**src/rtl/cla_nibble_sequencer_pkg.sv**
```systemverilog
// rtl/cla_nibble_sequencer_pkg.sv - shared constants for the nibble-serial lookahead adder
package cla_nibble_sequencer_pkg;

   localparam int NIB_W = 4;

   localparam logic [1:0] ST_IDLE = 2'd0;
   localparam logic [1:0] ST_RUN  = 2'd1;
   localparam logic [1:0] ST_DONE = 2'd2;

endpackage

```
**src/rtl/cla_nibble_sequencer_cla4_slice.sv**
```systemverilog
// rtl/cla_nibble_sequencer_cla4_slice.sv - combinational 4-bit carry-lookahead adder slice
module cla4_slice
   import cla_nibble_sequencer_pkg::*;
(
   input  logic [NIB_W-1:0] a,
   input  logic [NIB_W-1:0] b,
   input  logic             c0,
   output logic [NIB_W-1:0] f,
   output logic             c4
);

   logic [NIB_W-1:0] p;
   logic [NIB_W-1:0] g;
   logic [NIB_W:0]   c;

   assign p = a ^ b;
   assign g = a & b;

   // every carry is a flat sum of products of c0, so no ripple through the slice
   assign c[0] = c0;
   assign c[1] = g[0] | (p[0] & c0);
   assign c[2] = g[1] | (p[1] & g[0]) | (p[1] & p[0] & c0);
   assign c[3] = g[2] | (p[2] & g[1]) | (p[2] & p[1] & g[0])
               | (p[2] & p[1] & p[0] & c0);
   assign c[4] = g[3] | (p[3] & g[2]) | (p[3] & p[2] & g[1])
               | (p[3] & p[2] & p[1] & g[0])
               | (p[3] & p[2] & p[1] & p[0] & c0);

   assign f  = p ^ c[NIB_W-1:0];
   assign c4 = c[NIB_W];

endmodule

```
**src/rtl/cla_nibble_sequencer.sv**
```systemverilog
// rtl/cla_nibble_sequencer.sv - wide add/sub built by cycling operands through one 4-bit CLA slice
module cla_nibble_sequencer
   import cla_nibble_sequencer_pkg::*;
#(
   parameter int WIDTH = 16
)
(
   input  logic             clk,
   input  logic             rst,
   input  logic             start,
   input  logic             sub,
   input  logic [WIDTH-1:0] a,
   input  logic [WIDTH-1:0] b,
   input  logic             cin,
   output logic             busy,
   output logic             done,
   output logic [WIDTH-1:0] sum,
   output logic             cout,
   output logic             ovf
);

   localparam int NNIB  = WIDTH / NIB_W;
   localparam int IDX_W = (NNIB > 1) ? $clog2(NNIB) : 1;
   localparam logic [IDX_W-1:0] LAST_IDX = IDX_W'(NNIB - 1);

   logic [1:0]       state;
   logic [IDX_W-1:0] idx;
   logic [WIDTH-1:0] a_q;
   logic [WIDTH-1:0] b_q;
   logic             carry;
   logic [WIDTH-1:0] sum_q;
   logic             cout_q;
   logic             ovf_q;

   logic [NIB_W-1:0] a_nib;
   logic [NIB_W-1:0] b_nib;
   logic [NIB_W-1:0] f;
   logic             c4;
   logic             accept;

   assign a_nib  = a_q[idx*NIB_W +: NIB_W];
   assign b_nib  = b_q[idx*NIB_W +: NIB_W];
   assign accept = start && ((state == ST_IDLE) || (state == ST_DONE));

   cla4_slice u_slice (
      .a  (a_nib),
      .b  (b_nib),
      .c0 (carry),
      .f  (f),
      .c4 (c4)
   );

   always_ff @(posedge clk or posedge rst) begin
      if (rst) begin
         state  <= ST_IDLE;
         idx    <= '0;
         a_q    <= '0;
         b_q    <= '0;
         carry  <= 1'b0;
         sum_q  <= '0;
         cout_q <= 1'b0;
         ovf_q  <= 1'b0;
      end else if (accept) begin
         // subtraction is a + ~b + 1, so B is inverted once here and carry seeds the +1
         a_q   <= a;
         b_q   <= sub ? ~b : b;
         carry <= sub ? 1'b1 : cin;
         idx   <= '0;
         state <= ST_RUN;
      end else begin
         case (state)
            ST_RUN: begin
               sum_q[idx*NIB_W +: NIB_W] <= f;
               carry <= c4;
               if (idx == LAST_IDX) begin
                  cout_q <= c4;
                  ovf_q  <= (a_q[WIDTH-1] == b_q[WIDTH-1]) && (f[NIB_W-1] != a_q[WIDTH-1]);
                  idx    <= '0;
                  state  <= ST_DONE;
               end else begin
                  idx <= idx + 1'b1;
               end
            end
            default: state <= ST_IDLE;
         endcase
      end
   end

   assign busy = (state == ST_RUN);
   assign done = (state == ST_DONE);
   assign sum  = sum_q;
   assign cout = cout_q;
   assign ovf  = ovf_q;

endmodule

```
**config.mk**
```make
export PLATFORM = ihp-sg13g2
export DESIGN_NAME = cla_nibble_sequencer
export DESIGN_NICKNAME = d
export VERILOG_FILES = /design/src/rtl/cla_nibble_sequencer_pkg.sv /design/src/rtl/cla_nibble_sequencer_cla4_slice.sv /design/src/rtl/cla_nibble_sequencer.sv
export SDC_FILE = /design/constraint.sdc
export NUM_CORES = 1
export LEC_CHECK = 0
export CORE_MARGIN = 20
export CORE_UTILIZATION = 61
export CTS_BUF_LIST = sg13g2_buf_4 sg13g2_buf_8 sg13g2_buf_16
export DETAILED_ROUTE_END_ITERATION = 6
export DONT_BUFFER_PORTS = 1
export PLACE_DENSITY_LB_ADDON = 0.25
export SLEW_MARGIN = 20
export SYNTH_ARGS = -nofsm -noshare
export SYNTH_HDL_FRONTEND = slang
export SYNTH_SLANG_ARGS = --single-unit
```
**constraint.sdc**
```tcl
create_clock -name clk -period 1.54 [get_ports clk]
set_input_delay 0 -clock clk [delete_from_list [all_inputs] [get_ports clk]]
set_output_delay 0 -clock clk [all_outputs]
set_load 0.1 [all_outputs]
```
**ihp-sg13g2_excerpts/config.mk**
```make
# Some lines of ihp-sg13g2/config.mk
# The design's config.mk overrides what is set with ?=.
export DONT_USE_CELLS += \
sg13g2_lgcp_1 \
sg13g2_sighold \
sg13g2_slgcp_1 \
sg13g2_dfrbp_2
export CORE_MARGIN ?= 17.5
export PLACE_DENSITY ?= 0.65
export MIN_ROUTING_LAYER    ?= Metal2
export MAX_ROUTING_LAYER    ?= Metal5
```
**ihp-sg13g2_excerpts/tech.lef**
```lef
# Some lines of ihp-sg13g2/lef/sg13g2_tech.lef
LAYER Metal1
  TYPE ROUTING ;
  DIRECTION HORIZONTAL ;
  PITCH 0.42 ;
  WIDTH 0.16 ;
END Metal1
LAYER Metal2
  TYPE ROUTING ;
  DIRECTION VERTICAL ;
  PITCH 0.48 ;
  WIDTH 0.20 ;
END Metal2
LAYER Metal3
  TYPE ROUTING ;
  DIRECTION HORIZONTAL ;
  PITCH 0.42 ;
  WIDTH 0.20 ;
END Metal3
LAYER Metal4
  TYPE ROUTING ;
  DIRECTION VERTICAL ;
  PITCH 0.48 ;
  WIDTH 0.20 ;
END Metal4
LAYER Metal5
  TYPE ROUTING ;
  DIRECTION HORIZONTAL ;
  PITCH 0.42 ;
  WIDTH 0.20 ;
END Metal5
# Some lines of ihp-sg13g2/lef/sg13g2_stdcell.lef
SITE CoreSite
  CLASS CORE ;
  SIZE 0.48 BY 3.78 ;
END CoreSite
```
**ihp-sg13g2_excerpts/setRC.tcl**
```tcl
# Some lines of ihp-sg13g2/setRC.tcl
# kohm/um and pF/um, for estimates until the routed wires are extracted.
set_layer_rc -layer Metal2 -resistance 2.53519E-03 -capacitance 1.69121E-04
set_layer_rc -layer Metal3 -resistance 1.54329E-03 -capacitance 1.82832E-04
set_layer_rc -layer Metal4 -resistance 6.31424E-04 -capacitance 1.66454E-04
set_layer_rc -layer Metal5 -resistance 6.84051E-04 -capacitance 8.57431E-05
set_wire_rc -signal -resistance 2.07259E-03 -capacitance 1.73072E-04
set_wire_rc -clock -resistance 2.48603E-03 -capacitance 1.44812E-04
```
**ihp-sg13g2_excerpts/cells.lib**
```liberty
/* Parts of the Liberty data used for synthesis and timing (excerpt, values as in the source).
   Cells: for some kinds of gate, the type with the most total area after synthesis of run 1. Some
   cells of the worst setup path after synthesis of run 1 are included. Delay tables are given for
   some arcs of that path. Of an arc's conditions, only those that set its delay on the path are
   kept. Other cells, attributes and tables are omitted. */
/* ihp-sg13g2/lib/sg13g2_stdcell_typ_1p20V_25C.lib */
library (sg13g2_stdcell_typ_1p20V_25C) {
  delay_model : table_lookup;
  capacitive_load_unit (1,pf);
  leakage_power_unit : "1pW";
  time_unit : "1ns";
  voltage_unit : "1V";
  input_threshold_pct_fall : 50;
  input_threshold_pct_rise : 50;
  nom_temperature : 25;
  nom_voltage : 1.2;
  output_threshold_pct_fall : 50;
  output_threshold_pct_rise : 50;
  slew_lower_threshold_pct_fall : 20;
  slew_lower_threshold_pct_rise : 20;
  slew_upper_threshold_pct_fall : 80;
  slew_upper_threshold_pct_rise : 80;
  operating_conditions (sg13g2_stdcell_typ_1p20V_25C) {
    process : 1;
    temperature : 25;
    voltage : 1.2;
  }
  lu_table_template (TIMING_DELAY_7x7ds1) {
    variable_1 : input_net_transition;
    variable_2 : total_output_net_capacitance;
  }
  cell (sg13g2_dfrbpq_1) {
    area : 48.9888;
    cell_leakage_power : 510.516;
    pin (Q) {
      direction : "output";
      function : "IQ";
    }
    pin (CLK) {
      direction : "input";
      capacitance : 0.00276968;
    }
    pin (D) {
      direction : "input";
      capacitance : 0.00141962;
    }
    pin (RESET_B) {
      direction : "input";
      capacitance : 0.00508666;
    }
    ff (IQ,IQN) {
      clear : "RESET_B'";
      clocked_on : "CLK";
      next_state : "D";
    }
  }
  cell (sg13g2_inv_1) {
    area : 5.4432;
    pin (Y) {
      direction : "output";
      function : "!(A)";
      timing () {
        related_pin : "A";
        timing_sense : negative_unate;
        timing_type : combinational;
        cell_fall (TIMING_DELAY_7x7ds1) {
          index_1 ("0.0186, 0.0966, 0.174, 0.3294, 0.6408, 1.263, 2.5074");
          index_2 ("0.001, 0.0234, 0.039, 0.0648, 0.108, 0.18, 0.3");
          values ( \
            "0.0198838, 0.0721482, 0.106608, 0.163526, 0.258838, 0.417664, 0.68239", \
            "0.0396842, 0.11785, 0.155482, 0.21366, 0.309006, 0.467732, 0.732414", \
            "0.0504068, 0.151895, 0.196172, 0.259858, 0.357974, 0.517016, 0.781368", \
            "0.0639681, 0.20284, 0.259958, 0.33725, 0.447722, 0.613551, 0.87889", \
            "0.0825663, 0.278092, 0.355484, 0.457674, 0.59548, 0.788178, 1.07181", \
            "0.10692, 0.382434, 0.493138, 0.633677, 0.820791, 1.06594, 1.40599", \
            "0.138582, 0.518518, 0.678865, 0.883179, 1.1421, 1.4823, 1.92415" \
          );
        }
      }
    }
    pin (A) {
      direction : "input";
      capacitance : 0.00286745;
    }
  }
  cell (sg13g2_mux2_1) {
    area : 18.144;
    cell_leakage_power : 246.339;
    pin (X) {
      direction : "output";
      function : "(!S*A0)+(S*A1)";
      timing () {
        related_pin : "S";
        timing_sense : negative_unate;
        timing_type : combinational;
        when : "(A0 * !A1)";
        cell_fall (TIMING_DELAY_7x7ds1) {
          index_1 ("0.0186, 0.0966, 0.174, 0.3294, 0.6408, 1.263, 2.5074");
          index_2 ("0.001, 0.0234, 0.039, 0.0648, 0.108, 0.18, 0.3");
          values ( \
            "0.138607, 0.204684, 0.240811, 0.299048, 0.395457, 0.555442, 0.821987", \
            "0.171992, 0.237997, 0.274246, 0.332492, 0.428918, 0.58914, 0.855724", \
            "0.193266, 0.259153, 0.295551, 0.353757, 0.450214, 0.610351, 0.876965", \
            "0.223782, 0.289763, 0.326061, 0.384371, 0.480781, 0.640974, 0.90745", \
            "0.268417, 0.334422, 0.370815, 0.429111, 0.525507, 0.685743, 0.952196", \
            "0.330238, 0.396961, 0.433315, 0.491585, 0.588106, 0.748273, 1.01484", \
            "0.412935, 0.481315, 0.517845, 0.576458, 0.672935, 0.833431, 1.0999" \
          );
        }
      }
    }
    pin (A0) {
      direction : "input";
      capacitance : 0.00278055;
    }
    pin (A1) {
      direction : "input";
      capacitance : 0.00288461;
    }
    pin (S) {
      direction : "input";
      capacitance : 0.00505031;
    }
  }
  cell (sg13g2_nand2_1) {
    area : 7.2576;
    cell_leakage_power : 81.2456;
    pin (Y) {
      direction : "output";
      function : "!(A*B)";
    }
    pin (A) {
      direction : "input";
      capacitance : 0.00288593;
    }
    pin (B) {
      direction : "input";
      capacitance : 0.00297812;
    }
  }
  cell (sg13g2_o21ai_1) {
    area : 9.072;
    cell_leakage_power : 126.64;
    pin (Y) {
      direction : "output";
      function : "!((A1+A2)*B1)";
    }
    pin (A1) {
      direction : "input";
      capacitance : 0.00337155;
    }
    pin (A2) {
      direction : "input";
      capacitance : 0.0033406;
    }
    pin (B1) {
      direction : "input";
      capacitance : 0.00320963;
    }
  }
  cell (sg13g2_xnor2_1) {
    area : 14.5152;
    cell_leakage_power : 194.767;
    pin (Y) {
      direction : "output";
      function : "!(A^B)";
    }
    pin (A) {
      direction : "input";
      capacitance : 0.00562179;
    }
    pin (B) {
      direction : "input";
      capacitance : 0.00508831;
    }
  }
}
```
---- The excerpt's cells in the synthesized netlist of run 1 ----
instances and area
  cell                           number  area (µm²)
  dfrbpq_1                       55      2694.4
  mux2_1                         30      544.3
  xnor2_1                        22      319.3
  o21ai_1                        21      190.5
  nand2_1                        20      145.2
  inv_1                          4       21.8
  types not in the excerpt (18)  54      876.3
  all cells                      206     4791.8

---- Worst setup path after synthesis of run 1, arc by arc ----
No wires, ideal clock.
launch
  kind .................................... register to register
  launch clock arrival .................... 0.0000 ns
arc by arc
  cell      arc     edge in and out  input transition (ns)  fanout  output load (pF)  arc delay (ns)
  dfrbpq_1  CLK->Q  rise->rise       0.0000                 1       0.0173            0.1948
  buf_16    A->X    rise->rise       0.0798                 5       0.0567            0.0967
  buf_16    A->X    rise->rise       0.0306                 10      0.0560            0.0727
  mux4_1    S0->X   rise->fall       0.0283                 3       0.0103            0.2335
  a22oi_1   A2->Y   fall->rise       0.0609                 1       0.0029            0.0891
  inv_1     A->Y    rise->fall       0.0724                 1       0.0032            0.0403
  o21ai_1   A2->Y   fall->rise       0.0267                 2       0.0086            0.1151
  xnor2_1   B->Y    rise->rise       0.1209                 5       0.0168            0.1837
  mux2_1    S->X    rise->fall       0.1749                 1       0.0060            0.2081
  a21oi_2   A2->Y   fall->rise       0.0439                 1       0.0014            0.0612
end of the path
  arrival ................................. 1.2951 ns
  data required time ...................... 1.4162 ns
  slack ................................... 0.1211 ns

==> PnR_summary.wiki, run 1 <==
{| class="wikitable"
! Metric !! Value
|-
| Post-layout min period || 1.50 ns
|-
| Metal3 demand-to-capacity share in global routing || 10.4%
|-
| Syn Inst Count || 206
|-
| Post-detailed-placement half-perimeter wirelength || 6450 um
|-
| Remaining number of nets flagged by the antenna check after routing || 0
|-
| Setup-failing EPs final || 0
|-
| Highest clock rate || between 600 and 700 MHz
|-
| Pin count of the biggest net entering global routing || 18
|-
| 1st-iter DRT viols || 111
|-
| Critical path endpoint category || flop
|-
| Setup TNS after final layout || 0 ns
|-
| Average via count per standard cell || 6.33
|-
| Proportion of layout cells with a drive suffix above 1 || 7.31%
|-
| Number of hold violations in the final report || 0
|-
| Number of nets produced by synthesis || 243
|-
| Global-route Metal4 utilization || 0.173%
|-
| # diodes || 0
|-
| Total placed cells including tap cells || 235
|-
| First-pass GRT wire length || 13700 um
|-
| Post-Syn Area || 4790 um2
|-
| Hold/Removal Path Class || in -> reg
|-
| Worst-Skew Late Latency || around 0.24 ns
|-
| Count of pins over their slew limit || 0
|-
| Longest Clk Path Bufs || 2
|-
| Flip-flop and latch count after synthesis || 55
|-
| Htree depth || 3
|-
| Number of primary I/O pins || 57
|-
| Launching element type of the critical path || flop
|-
| Final worst clock skew || 0.00772 ns
|-
| Total number of yosys warnings || 1
|-
| Period utilisation layout || 97.5%
|-
| Proportion of synthesized chip area in sequential cells || a little under three fifths
|-
| Initial antenna violation count || 0
|-
| Max-Cap Viols || 0
|-
| Buffers added on ports || 0
|-
| Number of global-route vias before repair || roughly 1900
|-
| Cell Rows || 22
|-
| Signal arrival time at the worst endpoint || 1.61 ns
|-
| Tightest slew margin relative to the limit || ~83%
|-
| CP Data Required Time || 1.65 ns
|-
| Starting Density || 65.2%
|-
| Number of tapcells || 0
|-
| Final hold slack || approximately 0.1 ns
|-
| Maximum fanout count along the critical path || 4
|-
| Std-Cell Core Area || roughly 7300 um2
|-
| Metal2 Wirelength || 5410 um
|-
| PD cells || 1190 nW/um2
|-
| Sinks on the clock net || 55
|-
| Synth cell types || 24
|-
| Post-placement cell area || a little under 5000 um2
|-
| TritonRoute pass-1 iters || 4
|-
| Average cell area after synthesis || 23.3 um2
|-
| CTS tree || done
|-
| Via count || about 1900
|-
| Growth of design area from synthesis to finish || 23.7%
|-
| Routed Wire Length || 9320 um
|-
| Number of standard cells in the layout, taps in and fillers out || 301
|-
| Maximum vdd ir drop || 9860 uV
|-
| Die Area || 16500 um2
|-
| Class of the most critical setup path || reg -> reg
|-
| Metal3 routed wirelength || around 3600 um
|-
| Final GP Congestion || 0.539
|-
| Wire length on Metal4 || 270 um
|-
| Die Y || 129 um
|-
| Status || complete, no violations
|-
| Most heavily used metal layer in global routing || Metal2
|-
| Number of clock buffers inserted by TritonCTS || 9
|-
| Net count, final || approximately 340
|-
| Post-route design area || 5930 um2
|-
| Remaining Overflow, GRT || 0
|-
| Buffer cell driving the clock tree root || sg13g2_buf_4
|-
| Clock Pin Slew Worst Setup and Hold Paths || 0.05 ns
|-
| Register-to-register setup slack || around 0.038 ns
|-
| Slew of the pin with the lowest slew margin || 0.436 ns
|-
| # DRC || 0
|-
| Metal2 Track Usage GR || about 22%
|-
| Gr usage total || 7.72%
|-
| Leakage power figure || 146 nW
|-
| Per-cell routed wire length || 31.0 um
|-
| Die X-Extent || 129 um
|-
| Max-fanout violation count || 0
|}
-- layout make-up --
cell class / count / area, um2
clock buffer: 9 / 131
sequential: 55 / 2690
multi-input combinational: 133 / 1870
clock inverter: 1 / 5.44
inverter: 4 / 21.8
timing repair buffer: 99 / 1210
fill: 240 / 1420
-- state kept, by name, summed over array words and instances, names as in the netlist --
register	count
a_q	16
b_q	16
sum	16
idx	2
state	2
carry	1
cout	1
ovf	1
-- routing by layer --
layer / up-vias / share of wire (%)
Metal1: 948 / -
Metal5: - / 0
Metal3: 56 / 39
Metal4: 0 / 2.9
Metal2: 901 / 58
-- placed cells by master, fill, tap and decap left out, types with 3 or more instances in the layout --
| cell | netlist | layout |
|---|---|---|
| sg13g2_xnor2_1 | 22 | 22 |
| sg13g2_mux4_1 | 8 | 8 |
| sg13g2_buf_2 | 0 | 4 |
| sg13g2_dlygate4sd3_1 | 0 | 53 |
| sg13g2_o21ai_1 | 21 | 21 |
| sg13g2_buf_1 | 10 | 42 |
| sg13g2_inv_1 | 4 | 5 |
| sg13g2_nand2_1 | 20 | 20 |
| sg13g2_mux2_2 | 4 | 4 |
| sg13g2_nand2b_1 | 3 | 3 |
| sg13g2_nor2_1 | 7 | 7 |
| sg13g2_buf_4 | 0 | 9 |
| sg13g2_dfrbpq_1 | 55 | 55 |
| sg13g2_mux2_1 | 30 | 30 |
-- critical path: stages, from the launching register on --
cell and delay, ns:
sg13g2_dfrbpq_1 0.19, sg13g2_buf_2 0.13, sg13g2_mux4_1 0.29, sg13g2_nor2_1 0.13
sg13g2_nor3_2 0.08, sg13g2_o21ai_1 0.16, sg13g2_xnor2_1 0.15, sg13g2_mux2_1 0.19
sg13g2_a21oi_2 0.06
-- what timing repair did --
action	in CTS	in global routing
setup buffers	0	3
hold buffers	52	1
endpoints found under the setup margin	0	5
hold endpoints to repair	34	3
resized for setup	0	1
-- worst paths after layout --
kind | from | endpoint | cells after the start
max | idx[0] | ovf | 8
min | start | a_q[15] | 2
max reg2reg | idx[0] | ovf | 8
min reg2reg | b_q[11] | b_q[11] | 2
max in group asynchronous | rst | a_q[6] | 4
min in group asynchronous | rst | b_q[10] | 2
-- cells by family (layout without fill, tap and decap cells) --
family	Yosys count	in the layout	synth area share (%)
flops	55	55	56.2
compound gates	27	27	5.41
mux	42	42	19.4
xor+xnor	24	24	7.27
buf+inv	18	113	4.85
simple gates	40	40	6.85
-- through the flow --
step                utilization, %  setup slack (ns)  total power, W
detailed placement            66.7            0.0677         0.00631
global placement              66.7             0.141         0.00619
CTS                           80.1            0.0586         0.00692
global route                  80.7           -0.0282         0.00731
floorplan                        -             0.121         0.00583
finish                        80.7            0.0384         0.00704
-- power breakdown --
group | internal (W) | switching [W] | total [W]
logic | 0.00132 | 0.00198 | 0.00330
clock network | 0.000218 | 0.000292 | 0.000510
registers | 0.00293 | 0.000297 | 0.00323
total | 0.00447 | 0.00257 | 0.00704
-- cell usage after synthesis, drive strengths merged --
cell	instances	share of area (%)
a21o	2	0.53
a21oi	3	0.68
a22oi	1	0.23
and2	2	0.38
and3	1	0.27
buf	14	4.4
dfrbpq	55	56
inv	4	0.45
mux2	34	13
mux4	8	6.4
nand2	20	3.0
nand2b	3	0.57
nor2	7	1.1
nor2b	2	0.38
nor3	3	0.72
o21ai	21	4.0
or2	2	0.45
xnor2	22	6.7
xor2	2	0.61
No activity file was read; power rests on OpenSTA's default activity.
==> run 2: changes to the inputs <==
==> constraint.sdc (replaced) <==
create_clock -name clk -period 1.54 [get_ports clk]
set_input_delay 0.077 -clock clk [delete_from_list [all_inputs] [get_ports clk]]
set_output_delay 0.077 -clock clk [all_outputs]
set_load 0.1 [all_outputs]
==> run 2 against run 1 <==
Effect of this change:
- the run now ends with hold timing unresolved
- clock skew decreased by 0.0033 ns
- critical path depth unchanged
- clock power is 1% lower
- cell area decreased by 5.9%
- clock-buffer cell count unchanged
- sequential share of layout area increased by 2.9 points
- maximum frequency increased by 1.8%
- utilization shrank 4.8 points
- total power fell by 2.0%
- die area unchanged
- highest routed layer unchanged
==> PnR_summary.wiki, run 2 (synthesized netlist as in run 1, its figures left out) <==
{| class="wikitable"
! Metric !! Value
|-
| Status || finished with violations
|-
| Violated checks || hold timing
|-
| First-pass GRT wire length || 12400 um
|-
| Clock Pin Slew Worst Setup and Hold Paths || 0.05 ns
|-
| Post-route core utilization || between 70% and 80%
|-
| Switching Share || 36.1%
|-
| Buffers added on ports || 0
|-
| Std-Cell Core Area || 7340 um2
|-
| Htree depth || 3
|-
| # DRC || 0
|-
| CTS tree || done
|-
| Metal3 routed wirelength || 3480 um
|-
| Launching element type of the critical path || flop
|-
| CP Data Required Time || between 1.5 and 2 ns
|-
| Signal arrival time at the worst endpoint || 1.59 ns
|-
| Count of pins over their slew limit || 0
|-
| Post-route design area || approximately 5600 um2
|-
| Buffer cell driving the clock tree root || sg13g2_buf_4
|-
| Post-layout min period || 1.47 ns
|-
| Max-fanout violation count || 0
|-
| Final worst clock skew || 0.00438 ns
|-
| Post-detailed-placement half-perimeter wirelength || 6450 um
|-
| Critical path endpoint category || flop
|-
| Sequential group share of total power || 46.6%
|-
| Final hold slack || -0.00380 ns
|-
| Number of clock buffers inserted by TritonCTS || 9
|-
| Hold/Removal Path Class || in -> reg
|-
| Net load switching power || 0.00249 W
|-
| Number of standard cells in the layout, taps in and fillers out || 280
|-
| Average via count per standard cell || approximately 6.4
|-
| Die Y || 129 um
|-
| Tightest slew margin relative to the limit || between 80 and 90%
|-
| Via count || ~1800
|-
| Commonest cells after routing, fill and taps aside || 55 x sg13g2_dfrbpq_1, 43 x sg13g2_buf_1, 31 x sg13g2_dlygate4sd3_1
|-
| Slew of the pin with the lowest slew margin || 0.436 ns
|-
| Metal2 Wirelength || between 4000 and 5000 um
|-
| # diodes || 0
|-
| Logic pwr share || 46.1%
|-
| Commonest non-fill, non-tap cell in the layout || sg13g2_dfrbpq_1
|-
| Routed Wire Length || 8430 um
|-
| Number of hold violations in the final report || 3
|-
| Wire length on Metal4 || 284 um
|-
| Longest Clk Path Bufs || 2
|-
| Clock network power share || 7.3%
|-
| Number of tapcells || 0
|-
| Class of the most critical setup path || reg -> reg
|-
| PD cells || 1240 nW/um2
|-
| Leakage power figure || 158 nW
|-
| Maximum vdd ir drop || 8540 uV
|-
| Starting Density || 65.2%
|-
| Setup-failing EPs final || 0
|-
| Period utilisation layout || 95.8%
|-
| Remaining number of nets flagged by the antenna check after routing || 0
|-
| Max-Cap Viols || 0
|-
| Net count, final || 318
|-
| Die Area || ~17000 um2
|-
| Proportion of layout cells with a drive suffix above 1 || 7.86%
|-
| Highest clock rate || roughly 680 MHz
|-
| Number of primary I/O pins || 57
|-
| Int Pwr || 0.00441 W
|-
| Sinks on the clock net || 55
|-
| TritonRoute pass-1 iters || 4
|-
| Cell Rows || 22
|-
| Maximum fanout count along the critical path || 4
|-
| Final GP Congestion || between 0.5 and 0.6
|-
| Total placed cells including tap cells || between 200 and 250
|-
| Setup TNS after final layout || 0 ns
|-
| Initial antenna violation count || 0
|-
| Worst-Skew Late Latency || 0.23 ns
|-
| Growth of design area from synthesis to finish || 16.4%
|-
| Remaining Overflow, GRT || 0
|-
| 1st-iter DRT viols || 80
|-
| Per-cell routed wire length || 30.1 um
|-
| Pin count of the biggest net entering global routing || 18
|-
| Gr usage total || 7.01%
|-
| Number of filler instances in the final layout || 273
|-
| Number of global-route vias before repair || 1810
|-
| Die X-Extent || 129 um
|-
| Post-placement cell area || 4900 um2
|}
==> run 2: cell count changes in the layout (fill, tap and decap cells not counted), sizes merged <==
cell         delta
buf             +1
dlygate4sd3    -22
==> run 2: critical path: stages (launching register included) <==
cell             delay, ns
sg13g2_dfrbpq_1       0.19
sg13g2_buf_2          0.13
sg13g2_mux4_1         0.31
sg13g2_nor2_1         0.11
sg13g2_nor3_2         0.07
sg13g2_o21ai_1        0.16
sg13g2_xnor2_1        0.14
sg13g2_mux2_1         0.19
sg13g2_a21oi_2        0.06
==> run 2: final timing paths <==
| path | start | cells past startpoint | endpoint | slack [ns] |
|---|---|---|---|---|
| min in group asynchronous | rst | 1 | b_q[10] | 0.08 |
| setup reg to reg | idx[0] | 8 | ovf | 0.07 |
| setup / recovery | idx[0] | 8 | ovf | 0.07 |
| hold / removal | sub | 2 | b_q[12] | -0.004 |
| max in group asynchronous | rst | 3 | a_q[6] | 0.98 |
| hold reg to reg | b_q[9] | 2 | b_q[9] | 0.29 |
==> run 2: final cells by class <==
| cell class | instances | area, um2 | area share [%] |
|---|---|---|---|
| clock buffers | 9 | 131 | 2.34 |
| clock inverters | 1 | 5.44 | 0.0976 |
| inverters | 4 | 21.8 | 0.390 |
| multi-input cells | 133 | 1870 | 33.5 |
| flip-flops and latches | 55 | 2690 | 48.3 |
| repair buffers | 78 | 855 | 15.3 |
==> run 2: power groups by stage <==
stage | Sequential (W) | Combinational, W | Clock [W]
2_1_floorplan | 0.00392 | 0.00191 | 0
3_3_place_gp | 0.00322 | 0.00297 | 0
3_5_place_dp | 0.00325 | 0.00305 | 0
4_1_cts | 0.00323 | 0.00311 | 0.000511
5_1_grt | 0.00327 | 0.00336 | 0.000553
6_report | 0.00322 | 0.00318 | 0.000504
==> run 2: per-stage QoR <==
stage	setup slack (ns)	hold slack, ns	total power (W)
2_1_floorplan	0.121	0.206	0.00583
3_5_place_dp	0.0677	0.207	0.00631
5_1_grt	-0.00317	0.000182	0.00719
4_1_cts	0.0586	0.0000814	0.00685
3_3_place_gp	0.141	0.208	0.00619
6_report	0.0653	-0.00380	0.00690
==> run 2: timing repair <==
item,CTS,global route
setup endpoints to repair,0,5
setup buffers,0,4
hold endpoints to repair,28,1
hold buffers,30,1
resized for setup,0,1
==> run 2: layer usage <==
metal | global-route usage (%) | part of all wire (%)
Metal5 | 0 | 0
Metal4 | 0.635 | 3.4
Metal3 | 9.98 | 41
Metal2 | 18.6 | 55
